$ cat src/rtl/rc5_engine.sv
// rc5_engine: RC5-W/r/b block cipher with on-chip key expansion, one round per clock.
// Define RC5_ENGINE_ERR_EN to add the err output that flags ignored requests.
module rc5_engine #(
    parameter int W          = 32,
    parameter int KEY_BYTES  = 16,
    parameter int MAX_ROUNDS = 20
) (
    input  logic                   clk,
    input  logic                   rst,
    input  logic                   key_load,
    input  logic [8*KEY_BYTES-1:0] key,
    input  logic [4:0]             num_rounds,
    input  logic                   encrypt,
    input  logic                   decrypt,
    input  logic [2*W-1:0]         d_in,
    output logic [2*W-1:0]         d_out,
    output logic                   done,
    output logic                   key_ready,
`ifdef RC5_ENGINE_ERR_EN
    output logic                   err,
`endif
    output logic                   busy
);
    // state | meaning
    // IDLE  | accepts requests     KINIT | S[i]=P+i*Q, one per cycle   KMIX | 3*max(t,c) mix steps
    // ENC   | encrypt rounds       DEC   | decrypt rounds              OUT  | publish d_out, pulse done
    typedef enum logic [2:0] {S_IDLE, S_KINIT, S_KMIX, S_ENC, S_DEC, S_OUT} state_t;

    localparam int T_MAX = 2 * (MAX_ROUNDS + 1);
    localparam int C     = (KEY_BYTES * 8 + W - 1) / W;
    localparam int LW    = $clog2(W);
    localparam int IW    = $clog2(T_MAX);
    localparam int JW    = (C > 1) ? $clog2(C) : 1;
    localparam int M_MAX = (T_MAX > C) ? T_MAX : C;
    localparam int KW    = $clog2(3 * M_MAX);
    localparam logic [W-1:0] P = (W == 16) ? W'(32'h0000_B7E1) : W'(32'hB7E1_5163);
    localparam logic [W-1:0] Q = (W == 16) ? W'(32'h0000_9E37) : W'(32'h9E37_79B9);

    function automatic logic [W-1:0] rotl(input logic [W-1:0] x, input logic [LW-1:0] n);
        logic [2*W-1:0] d;
        d = {x, x} << n;
        return d[2*W-1:W];
    endfunction

    function automatic logic [W-1:0] rotr(input logic [W-1:0] x, input logic [LW-1:0] n);
        logic [2*W-1:0] d;
        d = {x, x} >> n;
        return d[W-1:0];
    endfunction

    state_t         r_state, w_next;
    logic [W-1:0]   r_s [T_MAX];
    logic [W-1:0]   r_l [C];
    logic [W-1:0]   r_a, r_b;
    logic [IW-1:0]  r_si, r_tm1;
    logic [JW-1:0]  r_lj;
    logic [KW-1:0]  r_kcnt, w_mix_last;
    logic [4:0]     r_reff, r_rnd, r_cnt, w_reff_in;
    logic           r_dec, r_kvalid, r_done;
    logic [2*W-1:0] r_dout;
    logic [C*W-1:0] w_key_pad;
    logic [IW-1:0]  w_idx_e, w_idx_o;
    logic [W-1:0]   w_ka, w_kab, w_kb, w_ea, w_eb, w_da, w_db;
    logic           w_idle, w_blk_ok;

    assign w_idle    = (r_state == S_IDLE);
    assign w_blk_ok  = (encrypt ^ decrypt) && r_kvalid;
    assign w_reff_in = (num_rounds > 5'(MAX_ROUNDS)) ? 5'(MAX_ROUNDS) : num_rounds;
    assign w_key_pad = (C*W)'(key);
    assign w_idx_e   = IW'({r_rnd, 1'b0});
    assign w_idx_o   = IW'({r_rnd, 1'b1});

    assign w_ka  = rotl(r_s[r_si] + r_a + r_b, LW'(3));
    assign w_kab = w_ka + r_b;
    assign w_kb  = rotl(r_l[r_lj] + w_kab, w_kab[LW-1:0]);

    assign w_ea = rotl(r_a ^ r_b, r_b[LW-1:0]) + r_s[w_idx_e];
    assign w_eb = rotl(r_b ^ w_ea, w_ea[LW-1:0]) + r_s[w_idx_o];
    assign w_db = rotr(r_b - r_s[w_idx_o], r_a[LW-1:0]) ^ r_a;
    assign w_da = rotr(r_a - r_s[w_idx_e], w_db[LW-1:0]) ^ w_db;

    // mix loop runs 3*max(t,c) times; counter is loaded with that count minus one
    always_comb begin
        w_mix_last = KW'(3 * C - 1);
        if (int'(r_tm1) + 1 > C) w_mix_last = KW'(3 * (int'(r_tm1) + 1) - 1);
    end

    always_ff @(posedge clk or negedge rst) begin
        if (!rst) r_state <= S_IDLE;
        else      r_state <= w_next;
    end

    always_comb begin
        w_next = r_state;
        case (r_state)
            S_IDLE: begin
                if (key_load)      w_next = S_KINIT;
                else if (w_blk_ok) w_next = (r_reff == 5'd0) ? S_OUT : (encrypt ? S_ENC : S_DEC);
            end
            S_KINIT:      if (r_si == r_tm1)   w_next = S_KMIX;
            S_KMIX:       if (r_kcnt == '0)    w_next = S_IDLE;
            S_ENC, S_DEC: if (r_cnt == 5'd1)   w_next = S_OUT;
            S_OUT:        w_next = S_IDLE;
            default:      w_next = S_IDLE;
        endcase
    end

    always_ff @(posedge clk or negedge rst) begin
        if (!rst) begin
            r_a      <= '0;
            r_b      <= '0;
            r_si     <= '0;
            r_tm1    <= '0;
            r_lj     <= '0;
            r_kcnt   <= '0;
            r_reff   <= '0;
            r_rnd    <= '0;
            r_cnt    <= '0;
            r_dec    <= 1'b0;
            r_kvalid <= 1'b0;
            r_done   <= 1'b0;
            r_dout   <= '0;
        end else begin
            r_done <= (r_state == S_OUT);
            case (r_state)
                S_IDLE: begin
                    if (key_load) begin
                        r_kvalid <= 1'b0;
                        r_reff   <= w_reff_in;
                        r_tm1    <= IW'({w_reff_in, 1'b1});
                        r_si     <= '0;
                        r_a      <= P;
                    end else if (w_blk_ok) begin
                        r_dec <= decrypt;
                        r_cnt <= r_reff;
                        r_rnd <= decrypt ? r_reff : 5'd1;
                        r_a   <= decrypt ? d_in[W-1:0]   : d_in[W-1:0] + r_s[0];
                        r_b   <= decrypt ? d_in[2*W-1:W] : d_in[2*W-1:W] + r_s[1];
                    end
                end
                S_KINIT: begin
                    if (r_si == r_tm1) begin
                        r_si   <= '0;
                        r_lj   <= '0;
                        r_a    <= '0;
                        r_b    <= '0;
                        r_kcnt <= w_mix_last;
                    end else begin
                        r_si <= r_si + 1'b1;
                        r_a  <= r_a + Q;
                    end
                end
                S_KMIX: begin
                    r_a    <= w_ka;
                    r_b    <= w_kb;
                    r_si   <= (r_si == r_tm1) ? '0 : r_si + 1'b1;
                    r_lj   <= (r_lj == JW'(C - 1)) ? '0 : r_lj + 1'b1;
                    r_kcnt <= r_kcnt - 1'b1;
                    if (r_kcnt == '0) r_kvalid <= 1'b1;
                end
                S_ENC: begin
                    r_a   <= w_ea;
                    r_b   <= w_eb;
                    r_rnd <= r_rnd + 5'd1;
                    r_cnt <= r_cnt - 5'd1;
                end
                S_DEC: begin
                    r_a   <= w_da;
                    r_b   <= w_db;
                    r_rnd <= r_rnd - 5'd1;
                    r_cnt <= r_cnt - 5'd1;
                end
                S_OUT: r_dout <= r_dec ? {r_b - r_s[1], r_a - r_s[0]} : {r_b, r_a};
                default: ;
            endcase
        end
    end

    // key tables survive reset; r_kvalid alone says whether they can be trusted
    always_ff @(posedge clk) begin
        case (r_state)
            S_IDLE:  if (key_load) for (int j = 0; j < C; j++) r_l[j] <= w_key_pad[j*W +: W];
            S_KINIT: r_s[r_si] <= r_a;
            S_KMIX: begin
                r_s[r_si] <= w_ka;
                r_l[r_lj] <= w_kb;
            end
            default: ;
        endcase
    end

`ifdef RC5_ENGINE_ERR_EN
    logic r_err;
    always_ff @(posedge clk or negedge rst) begin
        if (!rst) r_err <= 1'b0;
        else      r_err <= w_idle ? (!key_load && (encrypt || decrypt) && !w_blk_ok)
                                  : (key_load || encrypt || decrypt);
    end
    assign err = r_err;
`endif

    assign d_out     = r_dout;
    assign done      = r_done;
    assign key_ready = w_idle && r_kvalid;
    assign busy      = !w_idle;
endmodule

$ cat config.mk
export PLATFORM = ihp-sg13g2
export DESIGN_NAME = rc5_engine
export DESIGN_NICKNAME = d
export VERILOG_FILES = /design/src/rtl/rc5_engine.sv
export SDC_FILE = /design/constraint.sdc
export NUM_CORES = 2
export LEC_CHECK = 0
export ABC_AREA = 1
export BUFFER_PORTS_ARGS = -buffer_cell sg13g2_buf_2
export CELL_PAD_IN_SITES_DETAIL_PLACEMENT = 0
export CELL_PAD_IN_SITES_GLOBAL_PLACEMENT = 2
export CORE_ASPECT_RATIO = 0.9
export CORE_MARGIN = 20
export CORE_UTILIZATION = 38
export CTS_CLUSTER_DIAMETER = 30
export CTS_CLUSTER_SIZE = 7
export DETAILED_ROUTE_END_ITERATION = 12
export GPL_TIMING_DRIVEN = 0
export MAX_ROUTING_LAYER = Metal4
export PLACE_DENSITY_LB_ADDON = 0.25
export SETUP_SLACK_MARGIN = 0.5
export SLEW_MARGIN = 40
export SYNTH_ARGS = -nofsm -noshare
export SYNTH_HDL_FRONTEND = slang
export SYNTH_SLANG_ARGS = --single-unit
export TNS_END_PERCENT = 1
$ cat constraint.sdc
create_clock -name clk -period 7 [get_ports clk]
set_input_delay 0.35 -clock clk [delete_from_list [all_inputs] [get_ports clk]]
set_output_delay 0.35 -clock clk [all_outputs]
set_load 0.02 [all_outputs]
# Yosys cells after proc, flatten, opt, wreduce, memory -nomap -nowiden
# Memory sizes are Yosys's and may differ from the RTL's.
# Cells that the tools add are included.
word_totals:
  latch_bits: 0
  wordCells: 142
  register_bits: 170
  romBits: 0
  memories: 2
  output_inout_bits: 67
  ramBits: 1472
  in_bits: 202
mem_list:
  columns: ["name", "words", "width", "rd", "rd_clocked_by_memory_dff", "wr", "line", "source"]
  rows:
  - ["r_s", 42, 32, 5, 0, 1, "52", "logic [W-1:0] r_s [T_MAX];"]
  - ["r_l", 4, 32, 1, 0, 4, "53", "logic [W-1:0] r_l [C];"]
classes:
  n_shift: 5
  n_eq_ne: 15
  multipliers: 1
  n_bitwise: 7
  n_lt_le_gt_ge: 2
  n_mux: 50
  n_addsub: 21
  reduce_logical: 25
  n_div: 0
op_table:
  columns: ["cell", "count"]
  rows:
  - ["$mux 32", 10]
  - ["$pmux 32 s5", 2]
  - ["$add 32x32->32", 8]
  - ["$shl 64x5->64", 3]
  - ["$shr 64x5->32", 2]
  - ["$sub 32x32->32", 4]
  - ["$xor 32x32->32", 4]
  - ["$mux 64", 1]
  - ["$add 32x32->32 const B", 1]
  - ["$gt 32x4->1 const B", 1]
  - ["$reduce_or 32->1", 1]
  - ["$mux 5", 6]
  - ["$mux 3", 7]
  - ["$pmux 5 s3", 1]
  - ["$mux 7", 2]
  - ["$pmux 7 s2", 1]
  - ["$sub 7x1->7 const B", 2]
  - ["$mux 6", 2]
  - ["$pmux 3 s4", 1]
  - ["$pmux 6 s2", 1]
  - ["$reduce_and 3->1", 4]
  - ["$mux 1", 10]
  - ["$pmux 5 s2", 1]
  - ["$sub 5x1->5 const B", 2]
  - ["32 further kinds", 49]

# Longest topological paths before layout
logic_depth:
  ltp_word: 7
  depth_mapped: 101

# Worst setup path after synthesis
# No wires, ideal clock.
synth_path:
  path_kind: "reg-to-reg"
  from: "register r_rnd[2]"
  to: "register r_a[6]"
  setup_ps: 123
  arrival_time_ps: 6514
  slack_ps: 363
  synth_period_minus_slack_ps: 6637
  path_stages_with_launch: 73
  required_ps: 6877
  path_cell_list: "dfrbpq_1 > buf_8 > buf_16 > buf_16 > buf_16 > buf_16 > buf_16 > buf_16 > buf_16 > buf_8 > buf_16 > buf_16 > buf_16 > buf_16 > buf_16 > buf_8 > buf_8 > o21ai_1 > [... 37 more ...] > nand2_2 > nand3_1 > nand3_1 > a21o_1 > nand2_2 > buf_16 > inv_16 > buf_8 > nand2_1 > nand3_1 > nand3_1 > nand3_1 > nand3_1 > nand2_1 > a221oi_1 > o21ai_1 > nor3_2 > a21oi_1"
synth_between:
  elab_chain_len: 7
synth_rtl:
  columns: ["item", "line", "source"]
  rows:
  - ["start: declaration", "58", "logic [4:0] r_reff, r_rnd, r_cnt, w_reff_in;"]
  - ["start signal: assignment", "136", "r_rnd <= decrypt ? r_reff : 5'd1;"]
  - ["start signal: assignment", "164", "r_rnd <= r_rnd + 5'd1;"]
  - ["start signal: assignment", "170", "r_rnd <= r_rnd - 5'd1;"]
  - ["$mem_v2 42x32 *", null, null]
  - ["$sub 32x32->32", "79", "assign w_db = rotr(r_b - r_s[w_idx_o], r_a[LW-1:0]) ^ r_a;"]
  - ["$shr 64x5->32", "47", "d = {x, x} >> n;"]
  - ["$xor 32x32->32", "79", null]
  - ["$shr 64x5->32", "47", null]
  - ["$xor 32x32->32", "80", "assign w_da = rotr(r_a - r_s[w_idx_e], w_db[LW-1:0]) ^ w_db;"]
  - ["$pmux 32 s5 *", "125", "case (r_state)"]
  - ["end signal: assignment", "137", "r_a <= decrypt ? d_in[W-1:0] : d_in[W-1:0] + r_s[0];"]
  - ["end signal: assignment", "150", "r_a <= r_a + Q;"]
  - ["end signal: assignment", "154", "r_a <= w_ka;"]
  - ["end: declaration", "54", "logic [W-1:0] r_a, r_b;"]
# Every way passes the cells marked *; elsewhere a longest branch is shown, timed or not.
# A chain may end at the register's enable or synchronous reset.

# Final worst setup path
layout_path:
  from: "register r_rnd[3]"
  to: "register r_a[0]"
# Same word-level chain as after synthesis.

==> results by stage <==
Run status:
- The flow ran to the end, but the final reports show violations.
- The checks that failed: capacitance limit, fanout limit, setup timing.

Min path:
- Counting instances, the worst hold path has a depth of 5.
- The startpoint identified for the worst hold timing path is d_in[46].
- The worst hold path terminates at r_b[14].
- The worst min-delay path category is input port to register.

Drt:
- The Metal4 routed wirelength is 151000 microns.
- The final layout contains routed wiring with a total length of 1280000 microns.
- The detail route stage leaves a number of antenna-violating nets equal to 0.
- Dividing the detail-routed wire length by the instance count gives slightly above 60 microns.
- The post-route Metal2 wirelength is 444000 microns.
- In the detailed route, the total length drawn on Metal3 is around 690000 microns.
- The DRC violation count after routing is 0.
- The average vias per placed instance is 7.50.
- The detailed router placed 154902 vias in this run.
- The starting DRC count in detailed routing is around 25000.
- For this run, the detailed router's first-pass iteration total came to 10.

STA:
- The setup TNS is -653.38 ns.
- The worst-case setup margin in the final layout is -4.57 ns.
- In this run the tightest slew margin relative to its limit is 50.3%.
- Counting I/O delays and the setup requirement, the final critical path takes about 12 ns.
- The setup violation total in the final timing report is 196.
- The transition time at the pin with the least slew margin is ~1.2 ns.
- The worst clock skew on the final layout is 0.0275 ns.
- The number of max-fanout violations in the final report came to 16.
- Timing would allow up to just under 90 MHz.
- The final hold violation count was 0.
- Setup repair after global routing could not meet its margin everywhere.
- The number of pins exceeding their max-slew limit in the final report was 0.
- The final critical-path share of the clock period is 165%.

Synthesis:
- The count of state elements after synthesis is 1637.
- After synthesis the cells add up to 0.223 sq mm.
- Ranked by total cell area, the synthesized netlist is headed by dfrbpq_1, o21ai_1, nand2_1, a21oi_1, buf_16.
- The post-synthesis cell type with the largest combined area is dfrbpq_1.
- The yosys synthesis warning count is 1.
- The commonest cells after synthesis are nand2_1, o21ai_1, dfrbpq_1, a21oi_1, inv_1.
- The number of different library cells used by synthesis comes to 44.
- The dominant synthesized flop cell is dfrbpq_1.
- Of the post-synthesis cell area, the dominant cell type holds between 30% and 40%.
- The count of mapped cells out of synthesis is 15943.
- Averaged over all synthesized cells, the footprint is 14.0 sq um.
- After synthesis, flip-flops and latches occupy a little over a third of the total area.
- The most used standard cell by instance count after synthesis is nand2_1.

Setup path:
- Along the worst path, the maximum fanout reaches 8.
- The largest individual stage delay along the critical path comes from the cell buf_1.
- Data arrives at the worst endpoint at around 12 ns.
- STA classifies the critical path startpoint as a register.
- The worst flop-to-flop path startpoint is r_rnd[3].
- The worst setup slack for register-to-register paths is -4.57 ns.
- The end of the worst register-to-register path is r_a[0].
- The worst path required time is 7.42 ns.
- Counting cells, the worst reg-to-reg path comes to 85.
- The critical path class is register to register.
- For this run, the slowest stage of the critical path takes 0.55 ns.
- The library cell appearing most often on the critical path is buf_1.
- STA classifies the critical path endpoint as a register.

Floorplan:
- The initial utilization of the core area, before any placement, comes to 38.3%.
- For this floorplan the total number of well-tap instances is 0.
- In this run the count of I/O pins placed on the die edge is approximately 270.
- The height of the die is around 770 microns.
- The region available for standard cell placement spans 0.582 sq mm.
- The initialized floorplan defines about 190 standard-cell rows.
- The full die area is 0.649 sq mm.
- The floorplan die width is 847 microns.

Cells and area:
- Cells with a size suffix above 1 make up between 10% and 20% of the layout.
- Summing all non-filler instances in the final layout gives an area of 0.301 sq mm.
- Relative to the synthesized area, the layout overhead comes to 35.2%.
- Fill cells in the final layout number ~34000.
- After the last flow step, the layout net total stands at about 20000.

Clock network:
- The register clock-pin slew on the reported worst setup and hold paths is 0.02 ns.
- The clock reaches the later pin of the worst-skew pair after 0.57 ns.
- The CTS tree is built.
- Clock tree synthesis inserted a total of 782 buffers.
- The cell at the root of the clock tree is buf_16.
- For this design, the sink count on the clock tree is between 1500 and 2000.
- The maximum buffer depth of the clock tree is 5.
- The number of levels the H-tree was split into is 7.

GRT:
- The number of global-route vias before repair is 134731.
- The first global-routing pass estimated 1600000 microns of wire.
- The Metal2 usage is between 40 and 50%.
- Global routing consumed, on the Metal4 layer, 1.41% of the routing resources.
- The layer carrying the most global-route usage is Metal3.
- The Metal3 track demand over resource is between 40% and 50%.
- Entering global routing, the biggest net connects 17 pins.
- The total overflow left after global routing is 0.
- The initial antenna violation count came to 46.
- Across every metal layer, demand over resource in global routing totals between 30% and 40%.

Job:
- Across the run, the number of max-cap violations was 1.

Place:
- The weighted congestion reported at the end of routability-driven placement is 0.822.
- The standard cell area after detailed placement is approximately 0.24 sq mm.
- The wire-length estimate of the detail-placed layout is 1060000 microns.
- The total of buffers placed on input and output ports is around 250.
## final cells by class
cell class                 count  area, sq um  share of cell area (%)
antenna                       75          408                   0.136
multi-input combinational  11389       110000                    36.5
buffer                      1477        27300                    9.07
sequential                  1637        80200                    26.6
timing repair buffer        1964        23000                    7.64
clock buffer                 888        39200                    13.0
inverter                    1439         8310                    2.76
tie                         1472        10700                    3.55
clock inverter               313         1960                   0.652
## worst max-delay path by stage
stage	from	to	slack [ns]
after floorplan	r_rnd[2]	r_a[6]	0.36
after global placement	r_rnd[1]	r_a[29]	-4.62
after detailed placement	r_rnd[2]	r_a[29]	-19.07
after CTS	r_rnd[2]	r_a[0]	-3.28
after global routing	r_rnd[2]	r_a[0]	-4.12
final	r_rnd[3]	r_a[0]	-4.57
## sequential cells by signal (all words and copies together) (netlist names)
register,count
d_out,64
done,1
r_a,32
r_b,32
r_cnt,5
r_dec,1
r_kcnt,7
r_kvalid,1
r_l,128
r_lj,2
r_rnd,5
r_s,1344
r_si,6
r_state,3
r_tm1,6
## kinds of logic after synthesis
logic type      count (synthesis)  synth area share [%]
simple gates                 5726                  21.4
compound gates               4621                  19.8
buf+inv                      2916                  14.9
flops                        1637                  36.0
mux                           637                  5.21
xor+xnor                      405                  2.64
other cells                     1               0.00326
## placed cells by master, fill, tap and decap left out, types with 615 or more instances in the layout
cell type,instances
nor2_1,838
buf_1,1753
a21oi_1,1594
dfrbpq_1,1633
inv_1,1507
o21ai_1,2124
buf_16,1243
a22oi_1,618
mux2_1,615
tiehi,1472
nand3_1,1234
nand2_1,2274
## metrics by stage
step	hold WS [ns]	std cells	worst slack [ns]	utilization [%]
floorplan	0.268	17414	0.363	-
CTS	0.00589	20550	-3.28	51.4
global route	0.0135	20613	-4.12	51.7
finish	0.205	20654	-4.57	51.7
global placement	0.279	17666	-4.62	40.5
detailed placement	0.283	18844	-19.07	42.0
## routing by layer
metal	vias up	share of wire (%)
Metal3	15556	54
Metal4	0	12
Metal2	76900	35
Metal1	62446	-
Metal5	-	0
## repair_timing
action | CTS | global route
pin swaps | 152 | 103
endpoints found under the hold margin | 134 | 0
setup endpoints to repair | 1120 | 677
resized for setup | 1214 | 255
hold buffers | 137 | 0
setup buffers | 368 | 29
## critical path: cells and delay by family, from the launching register on
| kind | cells | cell delay, ns |
|---|---|---|
| XOR/XNOR | 1 | 0.20 |
| buffers and inverters | 60 | 8.02 |
| flip-flops | 1 | 0.17 |
| multiplexers | 2 | 0.33 |
| AND/OR/NAND/NOR | 16 | 1.95 |
| AO/OA/AOI/OAI | 6 | 0.64 |
Power is not shown: default switching activity piles up to over one toggle a cycle in this logic, so the estimate is an artifact.
